`src/rtl/wb_pkg.sv`:
```
// Shared types and constants for the register-file writeback path.
package wb_pkg;

    localparam int DATA_W = 32;
    localparam int ADDR_W = 5;
    localparam int NREGS  = 1 << ADDR_W;

    localparam logic [ADDR_W-1:0] ZERO_REG = '0;

    typedef struct packed {
        logic [ADDR_W-1:0] dest;
        logic [DATA_W-1:0] value;
    } wb_entry_t;

endpackage

```
`src/rtl/writeback_fifo.sv`:
```
// Synchronous FIFO of writeback entries buffering slow-path results.
module writeback_fifo
    import wb_pkg::*;
#(
    parameter int DEPTH = 4
) (
    input  logic      clock,
    input  logic      reset,
    input  logic      flush,
    input  logic      push,
    input  wb_entry_t push_data,
    input  logic      pop,
    output wb_entry_t pop_data,
    output logic      full,
    output logic      empty
);

    localparam int PTR_W = $clog2(DEPTH);
    localparam int CNT_W = PTR_W + 1;

    logic [PTR_W-1:0] wr_ptr_q, wr_ptr_d;
    logic [PTR_W-1:0] rd_ptr_q, rd_ptr_d;
    logic [CNT_W-1:0] count_q, count_d;
    wb_entry_t        mem_q [DEPTH];
    wb_entry_t        mem_d [DEPTH];
    logic             do_push, do_pop;

    assign full     = (count_q == CNT_W'(DEPTH));
    assign empty    = (count_q == '0);
    assign pop_data = mem_q[rd_ptr_q];

    // A push into a full FIFO is only safe when the head leaves on the same edge.
    assign do_push = push && (!full || pop);
    assign do_pop  = pop && !empty;

    always_comb begin
        mem_d    = mem_q;
        wr_ptr_d = wr_ptr_q;
        rd_ptr_d = rd_ptr_q;
        count_d  = count_q;
        if (flush) begin
            wr_ptr_d = '0;
            rd_ptr_d = '0;
            count_d  = '0;
        end else begin
            if (do_push) begin
                mem_d[wr_ptr_q] = push_data;
                wr_ptr_d        = wr_ptr_q + PTR_W'(1);
            end
            if (do_pop) begin
                rd_ptr_d = rd_ptr_q + PTR_W'(1);
            end
            case ({do_push, do_pop})
                2'b10:   count_d = count_q + CNT_W'(1);
                2'b01:   count_d = count_q - CNT_W'(1);
                default: count_d = count_q;
            endcase
        end
    end

    always_ff @(posedge clock) begin
        if (reset) begin
            wr_ptr_q <= '0;
            rd_ptr_q <= '0;
            count_q  <= '0;
        end else begin
            wr_ptr_q <= wr_ptr_d;
            rd_ptr_q <= rd_ptr_d;
            count_q  <= count_d;
        end
        mem_q <= mem_d;
    end

endmodule

```
`src/rtl/writeback_unit.sv`:
```
// Single-port register-file writer: ALU results win, slow-path results queue,
// and a busy scoreboard tracks destinations with writes still outstanding.
module writeback_unit #(
    parameter int DATA_W = wb_pkg::DATA_W,
    parameter int ADDR_W = wb_pkg::ADDR_W,
    parameter int QDEPTH = 4
) (
    input  logic                   clock,
    input  logic                   reset,
    input  logic                   flush,
    input  logic                   alu_valid,
    input  logic [ADDR_W-1:0]      alu_dest,
    input  logic [DATA_W-1:0]      alu_value,
    input  logic                   mem_valid,
    output logic                   mem_ready,
    input  logic [ADDR_W-1:0]      mem_dest,
    input  logic [DATA_W-1:0]      mem_value,
    input  logic                   issue_valid,
    input  logic [ADDR_W-1:0]      issue_dest,
    output logic [(1<<ADDR_W)-1:0] busy,
    output logic [ADDR_W-1:0]      pos,
    output logic [DATA_W-1:0]      writevalue
);

    import wb_pkg::*;

    localparam int NR = 1 << ADDR_W;

    logic [ADDR_W-1:0] pos_q, pos_d;
    logic [DATA_W-1:0] writevalue_q, writevalue_d;
    logic [NR-1:0]     busy_q, busy_d;

    wb_entry_t fifo_in, fifo_head;
    logic      fifo_push, fifo_pop, fifo_full, fifo_empty;
    logic      alu_emit;

    assign mem_ready = !fifo_full && !reset;
    assign fifo_in   = '{dest: mem_dest, value: mem_value};
    assign alu_emit  = alu_valid && (alu_dest != ZERO_REG);

    // r0 results are accepted to keep the handshake moving but never stored.
    assign fifo_push = mem_valid && mem_ready && !flush && (mem_dest != ZERO_REG);
    assign fifo_pop  = !alu_emit && !fifo_empty && !flush;

    writeback_fifo #(
        .DEPTH(QDEPTH)
    ) u_fifo (
        .clock    (clock),
        .reset    (reset),
        .flush    (flush),
        .push     (fifo_push),
        .push_data(fifo_in),
        .pop      (fifo_pop),
        .pop_data (fifo_head),
        .full     (fifo_full),
        .empty    (fifo_empty)
    );

    always_comb begin
        pos_d        = '0;
        writevalue_d = '0;
        if (alu_emit) begin
            pos_d        = alu_dest;
            writevalue_d = alu_value;
        end else if (fifo_pop) begin
            pos_d        = fifo_head.dest;
            writevalue_d = fifo_head.value;
        end
    end

    // Clear is applied before set so a same-edge claim of the retiring index survives.
    always_comb begin
        busy_d = busy_q;
        if (flush) begin
            busy_d = '0;
        end else begin
            busy_d[pos_d] = 1'b0;
            if (issue_valid && (issue_dest != ZERO_REG)) begin
                busy_d[issue_dest] = 1'b1;
            end
        end
        busy_d[0] = 1'b0;
    end

    always_ff @(posedge clock) begin
        if (reset) begin
            pos_q        <= '0;
            writevalue_q <= '0;
            busy_q       <= '0;
        end else begin
            pos_q        <= pos_d;
            writevalue_q <= writevalue_d;
            busy_q       <= busy_d;
        end
    end

    assign pos        = pos_q;
    assign writevalue = writevalue_q;
    assign busy       = busy_q;

endmodule
```
`config.mk`:
```
export PLATFORM = asap7
export DESIGN_NAME = writeback_unit
export DESIGN_NICKNAME = d
export VERILOG_FILES = /design/src/rtl/wb_pkg.sv /design/src/rtl/writeback_fifo.sv /design/src/rtl/writeback_unit.sv
export SDC_FILE = /design/constraint.sdc
export NUM_CORES = 1
export LEC_CHECK = 0
export BUFFER_PORTS_ARGS = -buffer_cell BUFx2_ASAP7_75t_R
export CORE_ASPECT_RATIO = 1.1
export CORE_MARGIN = 1
export CORE_UTILIZATION = 45
export CORNER = WC
export CTS_CLUSTER_DIAMETER = 5
export DETAILED_ROUTE_END_ITERATION = 16
export PLACE_DENSITY = 0.66
export SLEW_MARGIN = 10
export SYNTH_ARGS = -nofsm -noshare
export SYNTH_HDL_FRONTEND = slang
export SYNTH_SLANG_ARGS = --single-unit
```
`constraint.sdc`:
```
# times in ps, capacitances in fF
create_clock -name clock -period 660 [get_ports clock]
set_clock_uncertainty 20 [all_clocks]
set_input_delay 99 -clock clock [delete_from_list [all_inputs] [get_ports clock]]
set_output_delay 99 -clock clock [all_outputs]
set_load 5 [all_outputs]
```
==> results of run 1 <==
-- repair_timing --
| action | 4_1_cts | 5_1_grt |
|---|---|---|
| setup buffers | 0 | 0 |
| hold buffers | 110 | 0 |
| hold endpoints to repair | 181 | 0 |
-- logic make-up (layout without fill, tap and decap cells) --
kind of cell	after synthesis	count (layout)	share of synthesized area [%]
AOI/OAI and AO/OA	379	379	25.9
xor gates and xnor gates	6	6	0.638
buffers and inverters	255	493	9.82
DFF	223	223	43.1
other	1	1	0.0290
and+or+nand+nor	350	350	20.5
-- power groups by stage --
stage               clock network (mW)  registers [mW]  logic [mW]
floorplan                            0           0.382      0.0861
global placement                     0           0.384       0.104
detailed placement                   0           0.384       0.104
CTS                              0.269           0.374       0.114
global route                     0.281           0.375       0.120
finish                           0.264           0.374       0.113
-- layer usage --
layer / up-vias / wire (µm)
M3: 502 / 1480
M1: 4461 / -
M7: - / 0
M4: 114 / 249
M6: 0 / 0
M5: 2 / 121
M2: 5605 / 1280
-- registers in the layout (all words and copies together), names as in the netlist --
signal,cells
u_fifo.mem_q,148
writevalue,32
busy,31
pos,5
u_fifo.count_q,3
u_fifo.rd_ptr_q,2
u_fifo.wr_ptr_q,2
-- worst max-delay path, stage by stage, from the launching register on --
cell and delay, ps:
DFFHQNx2 99, BUFx2 74, OA211x2 91, OR4x1 70, AO32x1 65, OR5x1 72
OA211x2 56
-- area by class of cell --
class | instances | area, µm²
clock buffer | 47 | 7.00
fill | 1802 | 153
inverter | 158 | 6.94
tap | 140 | 4.08
tie | 1 | 0.0437
sequential | 223 | 65.1
timing repair buffer | 286 | 21.1
multi-input combinational | 735 | 71.0
clock inverter | 2 | 0.146
-- path summary, 6_finish.rpt --
check             slack [ps]        to                from
hold / removal            14    pos[0]         alu_dest[0]
setup reg to reg         101  busy[16]  u_fifo.rd_ptr_q[1]
hold reg to reg           66   busy[1]             busy[1]
setup / recovery         101  busy[16]  u_fifo.rd_ptr_q[1]
-- layout by cell type (no fill, tap or decap), types with 5 or more instances in the layout --
cell type | synthesis | layout
BUFx8 | 0 | 26
AND3x1 | 47 | 47
AOI21x1 | 19 | 19
XNOR2x2 | 6 | 6
AND5x1 | 5 | 5
AND4x1 | 5 | 5
NAND2x1 | 103 | 103
OA21x2 | 39 | 39
OR3x1 | 10 | 10
AOI211x1 | 8 | 8
AND2x2 | 15 | 15
BUFx2 | 71 | 283
OA211x2 | 121 | 121
BUFx4f | 0 | 7
BUFx3 | 20 | 6
INVx1 | 158 | 156
OR2x2 | 10 | 10
DFFHQNx1 | 223 | 221
AO21x1 | 182 | 182
NOR2x1 | 148 | 148
==> out/results.txt, run 1 <==
Per-cell routed wire length = 1.97 µm
Initial DRC Count = 240
M4 Use GR = 2.32%
Final instance area = 175 µm²
Crit path kind = register to register
Slew Limit Fails = 0
Vias in the first global route = 9956
Internal power = 0.573 mW
Hold Crit Class = input pin to register
Final Critical Period = 559 ps
Final net count = 1519
H-tree levels = 1
CTS tree = built
GR Layer Usage M3 = 18.5%
Fin Setup TNS = 0 ps
Die Ht = 21.2 µm
Reg2reg path depth = 6
CP Data Required Time = 780 ps
Fin util = 53.4%
Max VDD drop = 1.32 mV
Sw frac = 23.5%
Core area = 329 µm²
GR Util M2 = 20.8%
Skew-Pair Late Insertion Delay = 149 ps
Status = complete, no violations
Fmax = 1790 MHz
Top-count cell post-synth = DFFHQNx1
Global-route wire length before repair = 4.95 mm
Register area share after synthesis = 43.1%
Yosys cell types = 30
Max_cap viols = 0
Post-route clock period utilization = 84.7%
Total power = 0.752 mW
Comb power frac = 15.1%
Hold Crit Depth = 3
Largest cells by area after synthesis = DFFHQNx1 43%, AO21x1 11%, OA211x2 9.4%, NOR2x1 8.6%, NAND2x1 6.0%
Post-synth ARST share = 0%
Post-Route WL = 3.13 mm
Max_slew headroom = 27.8%
Setup WS pre-CTS = 75.4 ps
Synth warn = 1
Root Driver = BUFx4
Clock buffer depth = 3
PwrDens = 4280 nW/µm²
Boundary pin count = 155
Leak = 2190 nW
Worst EP arrival = 679 ps
Cell taking the most area after synthesis = DFFHQNx1
Clock Pin Slew Worst Setup and Hold Paths = 23 ps
Routability Congestion = 0.555
Yosys reg bits = 223
Dpl cell area = 160 µm²
Post-synth top cells = 223 x DFFHQNx1, 182 x AO21x1, 158 x INVx1
DR pass1 iterations = 4
GR peak layer = M2
Synth Cell Area = 151 µm²
Post-DP HPWL = 2.10 mm
Clock power frac = 35.2%
Final hold viol count = 0
Overflow after GRT = 0
CP Capture Type = register
Total number of vias = 10700
Syn nets = 1299
Drc violations = 0
P_sw = 0.177 mW
Largest net degree at the start of global routing = 64
CP Launch Type = register
Post-route ant nets = 0
RSZ-0062 raised after global routing = false
Final setup margin = 101 ps
FP Rows = 70
Sequential power share = 49.7%
CTS sink cnt = 223
Placed Cells = 1433
Antenna Cells = 0
Synth-to-Final Area Change = 16.2%
Worst-Margin Slew = 231 ps
Post_cts resized = 0
Layout cell share with drive strength beyond 1 = 36.6%
Final Hold Slack = 13.8 ps
Syn Inst Count = 1214
Vias/cell = 6.71
Finished Layout Cells = 1592
CTS Buf Count = 29
Max FO, Critical Path = 24
Final setup viols = 0
Starting Density = 45.9%
Synth top area share = 43.1%
Syn_area_per_cell = 0.124 µm²
Post-synth top flop = DFFHQNx1
GRT Overall Usage = 9.11%
Die width = 19.5 µm
I/O Buffers = 153
Die area = 413 µm²
No activity file was read; power rests on OpenSTA's default activity.
==> run 2, diff against run 1 <==
--- a/config.mk
+++ b/config.mk
@@ -12,7 +12,7 @@
 export CORNER = WC
 export CTS_CLUSTER_DIAMETER = 5
 export DETAILED_ROUTE_END_ITERATION = 16
-export PLACE_DENSITY = 0.66
+export PLACE_DENSITY = 0.69
 export SLEW_MARGIN = 10
 export SYNTH_ARGS = -nofsm -noshare
 export SYNTH_HDL_FRONTEND = slang
==> constraint.sdc (replaced) <==
# times in ps, capacitances in fF
create_clock -name clock -period 500 [get_ports clock]
set_clock_uncertainty 20 [all_clocks]
set_input_delay 75 -clock clock [delete_from_list [all_inputs] [get_ports clock]]
set_output_delay 75 -clock clock [all_outputs]
set_load 5 [all_outputs]
==> out/results.txt, run 2 (synthesis results as in run 1) <==
Comb power frac = 15.3% (+0.2 points)
Register Area = 65.1 µm² (unchanged)
Initial DRC Count = 221 (-7.9%)
Antenna Cells = 0 (unchanged)
Post-route ant nets = 0 (unchanged)
Final setup viols = 0 (unchanged)
Commonest non-fill, non-tap cells in the layout = 379 x BUFx2, 221 x DFFHQNx1, 182 x AO21x1
Top reg by flops = u_fifo.mem_q
Skew-Pair Late Insertion Delay = 149 ps (about the same)
Fin util = 56.1% (+2.7 points)
Commonest non-fill, non-tap cell in the layout = BUFx2
Max VDD drop = 2.07 mV (+57%)
Post-DP HPWL = 2.09 mm (-0.21%)
Final Critical Period = 492 ps (-67.0 ps)
Worst EP arrival = 612 ps (-67 ps)
CP Data Required Time = 620 ps (-160 ps)
GRT Overall Usage = 9.17% (+0.057 points)
PwrDens = 5620 nW/µm² (+31%)
Hold endpoint = u_fifo.mem_q[145]
Synth-to-Final Area Change = 22.0%
Die Ht = 21.2 µm (unchanged)
Final hold viol count = 0 (unchanged)
Finished Layout Cells = 1697 (+6.6%)
CTS Buf Count = 31 (+6.9%)
FP Rows = 70 (unchanged)
Internal power = 0.787 mW (+37%)
Reg2reg path depth = 6 (unchanged)
Crit path kind = register to register
Die width = 19.5 µm (unchanged)
Final instance area = 184 µm² (+5.0%)
Max reg flops = 148 (unchanged)
Worst-Margin Slew = 200 ps (-31.3 ps)
Clock buffer depth = 3 (unchanged)
RR Endpoint = busy[16]
Largest net degree at the start of global routing = 69 (+7.8%)
Clock power frac = 37.0% (+1.8 points)
Layout cell share with drive strength beyond 1 = 40.9% (+4.3 points)
P_sw = 0.246 mW (+39%)
Hold Crit Depth = 4 (+1)
Multi-input gate area = 71.0 µm² (unchanged)
DR pass1 iterations = 4 (unchanged)
Total number of vias = 11200 (+5.0%)
Status = complete, no violations
Starting Density = 45.9% (unchanged)
Reg2Reg Launch Point = u_fifo.rd_ptr_q[0]
Core area = 329 µm² (unchanged)
Leak = 2350 nW (+7.1%)
CTS tree = built
Max_slew headroom = 37.5% (+9.8 points)
CP Capture Type = register
Boundary pin count = 155 (unchanged)
H-tree levels = 1 (unchanged)
Critical hold path startpoint = mem_dest[2]
Overflow after GRT = 0 (unchanged)
Die area = 413 µm² (unchanged)
Dpl cell area = 162 µm² (+0.81%)
R2r setup slk = 8 ps (-93 ps)
Vias in the first global route = 10400 (+4.8%)
Fill cell count = 1794 (-0.44%)
Max FO, Critical Path = 5 (-79%)
I/O Buffers = 153 (unchanged)
Routability Congestion = 0.553 (-0.34%)
Final net count = 1620 (+6.6%)
Per-cell routed wire length = 1.87 µm (-4.9%)
Post-route clock period utilization = 98.4% (+14 points)
Root Driver = BUFx4
Global-route wire length before repair = 5.06 mm (+2.1%)
Drc violations = 0 (unchanged)
Post-Route WL = 3.17 mm (+1.3%)
Vias/cell = 6.61 (-1.5%)
CTS sink cnt = 223 (unchanged)
Clock Pin Slew Worst Setup and Hold Paths = 23 ps (about the same)
Sequential power share = 47.7% (-2.0 points)
CP Launch Type = register
Slew Limit Fails = 0 (unchanged)
Hold Crit Class = input pin to register
Max_cap viols = 0 (unchanged)
Fmax = 2030 MHz (+14%)
Sw frac = 23.7% (+0.26 points)
Placed Cells = 1446 (+0.91%)
Fin Setup TNS = 0 ps (unchanged)
==> run 2: power groups by stage <==
stage | Combinational, mW | Clock, mW | Sequential (mW)
floorplan | 0.113 | 0 | 0.504
CTS | 0.158 | 0.387 | 0.493
detailed placement | 0.138 | 0 | 0.507
global placement | 0.138 | 0 | 0.506
finish | 0.159 | 0.383 | 0.493
global route | 0.167 | 0.402 | 0.495
==> run 2: area by class of cell <==
cell class / instances / share of cell area [%]
multi-input cells: 735 / 38.6
clock inverters: 5 / 0.253
tie cells: 1 / 0.0237
inverters: 158 / 3.77
repair buffers: 385 / 15.7
clock buffers: 50 / 4.13
well taps: 140 / 2.22
flip-flops and latches: 223 / 35.3
==> run 2: worst max-delay path by stage <==
stage	endpoint	cells past startpoint	from	slack, ps
after floorplan	busy[16]	8	u_fifo.rd_ptr_q[0]	3
after global placement	u_fifo.count_q[2]	8	alu_dest[0]	-7
after detailed placement	u_fifo.count_q[2]	8	alu_dest[0]	-13
after CTS	busy[29]	6	u_fifo.rd_ptr_q[0]	2
after global routing	busy[16]	6	u_fifo.rd_ptr_q[0]	-0.6
final	busy[16]	6	u_fifo.rd_ptr_q[0]	8
==> run 2: critical path: stages, from the launching register on <==
cell and delay [ps]:
DFFHQNx3 114, BUFx3 44, OA211x2 55, OR4x1 70, AO32x1 57, OR5x1 69, OA211x2 55
==> run 2: what timing repair did <==
action,in CTS,in global routing
setup buffers,1,5
resized for setup,0,7
hold buffers,186,4
endpoints found under the hold margin,198,14
endpoints found under the setup margin,3,90
==> run 2: through the flow <==
| stage | setup slack [ps] | hold slack (ps) | power [mW] |
|---|---|---|---|
| after floorplan | 2.82 | 46.3 | 0.618 |
| after global placement | -7.31 | 65.5 | 0.644 |
| after detailed placement | -12.9 | 66.6 | 0.645 |
| after CTS | 2.04 | 0.615 | 1.04 |
| after global routing | -0.610 | 0.111 | 1.06 |
| final | 7.91 | 7.89 | 1.03 |
==> run 2: metal layers <==
| layer | wire [µm] | up-vias | GRT usage, % |
|---|---|---|---|
| M1 | - | 4667 | - |
| M2 | 1300 | 5938 | 20.9 |
| M3 | 1540 | 502 | 19.1 |
| M4 | 227 | 106 | 1.90 |
| M5 | 103 | 0 | 2.50 |
| M6 | 0 | 0 | 0 |
| M7 | 0 | - | 0 |
==> run 3, diff against run 2 <==
--- a/config.mk
+++ b/config.mk
@@ -5,6 +5,7 @@
 export SDC_FILE = /design/constraint.sdc
 export NUM_CORES = 1
 export LEC_CHECK = 0
+export ABC_AREA = 1
 export BUFFER_PORTS_ARGS = -buffer_cell BUFx2_ASAP7_75t_R
 export CORE_ASPECT_RATIO = 1.1
 export CORE_MARGIN = 1
==> out/results.txt, run 3 <==
Status = complete, no violations
Sw frac = 23.2% (-0.52 points)
Die area = 402 µm² (-2.7%)
Post-synthesis simple-gate area fraction = 18.3% (-2.3 points)
Hold Crit Class = input pin to register
Syn_area_per_cell = 0.128 µm² (+3.2%)
Top-count cell post-synth = NAND2x1
Worst path buffer plus inverter count = 3 (+2)
Synth-to-Final Area Change = 26.6%
CTS tree = built
Final Critical Period = 488 ps (-4.38 ps)
Clock Pin Slew Worst Setup and Hold Paths = 23 ps (about the same)
Fill cell count = 1687 (-6.0%)
Max reg flops = 148 (unchanged)
RSZ-0062 raised after global routing = true
Final net count = 1606 (-0.86%)
Synth top area share = 44.4% (+1.3 points)
PwrDens = 5730 nW/µm² (+1.9%)
Routed wire length on M3 = 1.53 mm (-0.71%)
Register area share after synthesis = 44.4% (+1.3 points)
CP Data Required Time = 592 ps (-28 ps)
Reg2reg path depth = 10 (+4)
Overflow after GRT = 0 (unchanged)
Yosys reg bits = 223 (unchanged)
Commonest non-fill, non-tap cells in the layout = 402 x BUFx2, 229 x NAND2x1, 221 x DFFHQNx1
Register Area = 65.1 µm² (unchanged)
Post-route clock period utilization = 97.5% (-0.88 points)
Worst path depth = 10 (+4)
Fin Setup TNS = 0 ps (unchanged)
Synth Cell Area = 146 µm² (-2.9%)
Post-synthesis xor/xnor area fraction = 0.219% (-0.42 points)
Slew Limit Fails = 0 (unchanged)
Commonest non-fill, non-tap cell in the layout = BUFx2
Total number of vias = 10900 (-2.5%)
Die Ht = 20.9 µm (-1.3%)
Slowest CP cell = DFFHQNx3
Worst EP arrival = 580 ps (-32 ps)
Yosys cell types = 22 (-27%)
Post-DP HPWL = 2.04 mm (-2.6%)
Cell taking the most area after synthesis = DFFHQNx1
Comb power frac = 15.7% (+0.4 points)
Routed length on M4 = 261 µm (+15%)
Clock power frac = 38.5% (+1.5 points)
Largest net degree at the start of global routing = 41 (-41%)
CTS sink cnt = 223 (unchanged)
Fmax = 2050 MHz (+0.90%)
Adder-cell share of the synthesized area = 0% (unchanged)
Final hold viol count = 0 (unchanged)
Worst-path cell chain = BUFx3 > NOR2x1 > INVx1 > AOI21x1 > INVx1 > NAND2x1 > AOI21x1 > NAND3x1 > OAI21x1 > AOI21x1
Vias in the first global route = 10300 (-1.1%)
CTS Buf Count = 30 (-3.2%)
Largest cells by area after synthesis = DFFHQNx1 44%, NAND2x1 14%, AO21x1 10%, OA21x2 10%, AOI21x1 5.7%
Dpl cell area = 160 µm² (-1.0%)
Drc violations = 0 (unchanged)
Post-synth top flop = DFFHQNx1
Multi-input gate area = 70.8 µm² (-0.31%)
Max FO, Critical Path = 6 (+1)
Max VDD drop = 2.27 mV (+9.9%)
Top cell by count, worst path = AOI21x1
Layout cell share with drive strength beyond 1 = 41.1% (+0.23 points)
Largest family of logic cells by synthesized area = compound AO/OA/AOI/OAI gates
Root Driver = BUFx4
Internal power = 0.813 mW (+3.3%)
Skew-Pair Late Insertion Delay = 147 ps (-2 ps)
Antenna Cells = 0 (unchanged)
CP Launch Type = register
FP Rows = 69 (-1.4%)
Global-route wire length before repair = 4.98 mm (-1.5%)
Boundary pin count = 155 (unchanged)
Post-Route WL = 3.10 mm (-2.2%)
Max_slew headroom = 30.5% (-7.1 points)
Hold Crit Depth = 5 (+1)
CP Capture Type = register
Initial DRC Count = 179 (-19%)
DR pass1 iterations = 4 (unchanged)
P_sw = 0.247 mW (+0.36%)
M2 WL = 1.21 mm (-6.7%)
Post-route ant nets = 0 (unchanged)
Leak = 2350 nW (+0.16%)
Sequential power share = 45.8% (-1.9 points)
Per-cell routed wire length = 1.85 µm (-1.2%)
Clock buffer depth = 3 (unchanged)
Syn Inst Count = 1142 (-5.9%)
Synth warn = 1 (unchanged)
Compound-cell area share of the yosys netlist = 29.8% (+3.9 points)
Starting Density = 45.8% (-0.14 points)
CP peak stage delay = 121 ps (+7 ps)
Final instance area = 185 µm² (+0.66%)
GRT Overall Usage = 9.40% (+0.23 points)
Crit path kind = register to register
Post-synth ARST share = 0% (unchanged)
Syn nets = 1227 (-5.5%)
Final setup viols = 0 (unchanged)
Worst-Margin Slew = 223 ps (+22.6 ps)
Vias/cell = 6.51 (-1.4%)
Die width = 19.2 µm (-1.3%)
Routability Congestion = 0.539 (-2.5%)
Max_cap viols = 0 (unchanged)
Post-synth top cells = 230 x NAND2x1, 223 x DFFHQNx1, 171 x AO21x1
H-tree levels = 1 (unchanged)
Top Family by Delay on Critical Path = flip-flops
Core area = 320 µm² (-2.7%)
Top reg by flops = u_fifo.mem_q
I/O Buffers = 153 (unchanged)
==> run 3: cell count changes in the layout (fill, tap and decap cells not counted), sizes merged, moves of 43 or more <==
cell and delta:
NOR2 -121, NAND2 +128, INV -49, AOI21 +52, OA21 +104, OA211 -121
OAI21 +43
==> run 3: path summary, 6_finish.rpt <==
| path | from | to | slack [ps] |
|---|---|---|---|
| hold reg to reg | busy[31] | busy[31] | 72 |
| setup / recovery | u_fifo.rd_ptr_q[0] | busy[6] | 12 |
| hold / removal | alu_value[31] | writevalue[31] | 10 |
| setup reg to reg | u_fifo.rd_ptr_q[0] | busy[6] | 12 |
==> run 3: worst min-delay path, stage by stage <==
cell,delay [ps]
BUFx2,23
BUFx2,26
BUFx2,27
NAND2x1,22
AOI21x1,21
==> run 3: final cells by class <==
cell class	count	share of cell area [%]
clock buffers	48	4.47
clock inverters	4	0.173
inverters	110	2.65
multi-input cells	733	38.2
flip-flops and latches	223	35.1
well taps	138	2.17
tie cells	1	0.0236
repair buffers	422	17.2
==> run 3: cell families (layout without fill, tap and decap cells) <==
logic type,Yosys count,after routing
flip-flops,223,223
AND/OR/NAND/NOR,297,297
other,1,1
buffers and inverters,185,584
AO/OA/AOI/OAI,434,434
XOR/XNOR,2,2
==> run 3: per-stage QoR <==
step	utilization, %	setup WS (ps)	instances	power (mW)	hold WS, ps
global placement	50.0	18.6	1399	0.640	72.1
detailed placement	50.0	10.7	1399	0.641	72.9
CTS	57.4	6.78	1658	1.06	0.0666
floorplan	-	15.7	1142	0.612	69.3
finish	58.0	12.3	1679	1.06	10.3
global route	58.0	-4.39	1679	1.09	1.14
==> run 3: routing by layer <==
metal	vias up	GRT usage, %	share of wire, %
M1	4484	-	-
M2	5859	21.5	39
M3	488	19.7	49
M4	104	2.29	8.4
M5	0	2.04	3.1
M6	0	0	0
M7	-	0	0
==> run 3: power by group through the flow <==
stage | Combinational, mW | Clock (mW) | Sequential, mW
after floorplan | 0.115 | 0 | 0.497
after global placement | 0.141 | 0 | 0.499
after detailed placement | 0.142 | 0 | 0.499
after CTS | 0.165 | 0.412 | 0.486
after global routing | 0.176 | 0.428 | 0.487
final | 0.167 | 0.409 | 0.486
==> run 3: repair_timing <==
action                                  in CTS  in global routing
gates resized for setup                      0                  9
setup buffers                                0                  1
endpoints found under the hold margin      213                 66
hold buffers                               207                 20
endpoints found under the setup margin       0                 50
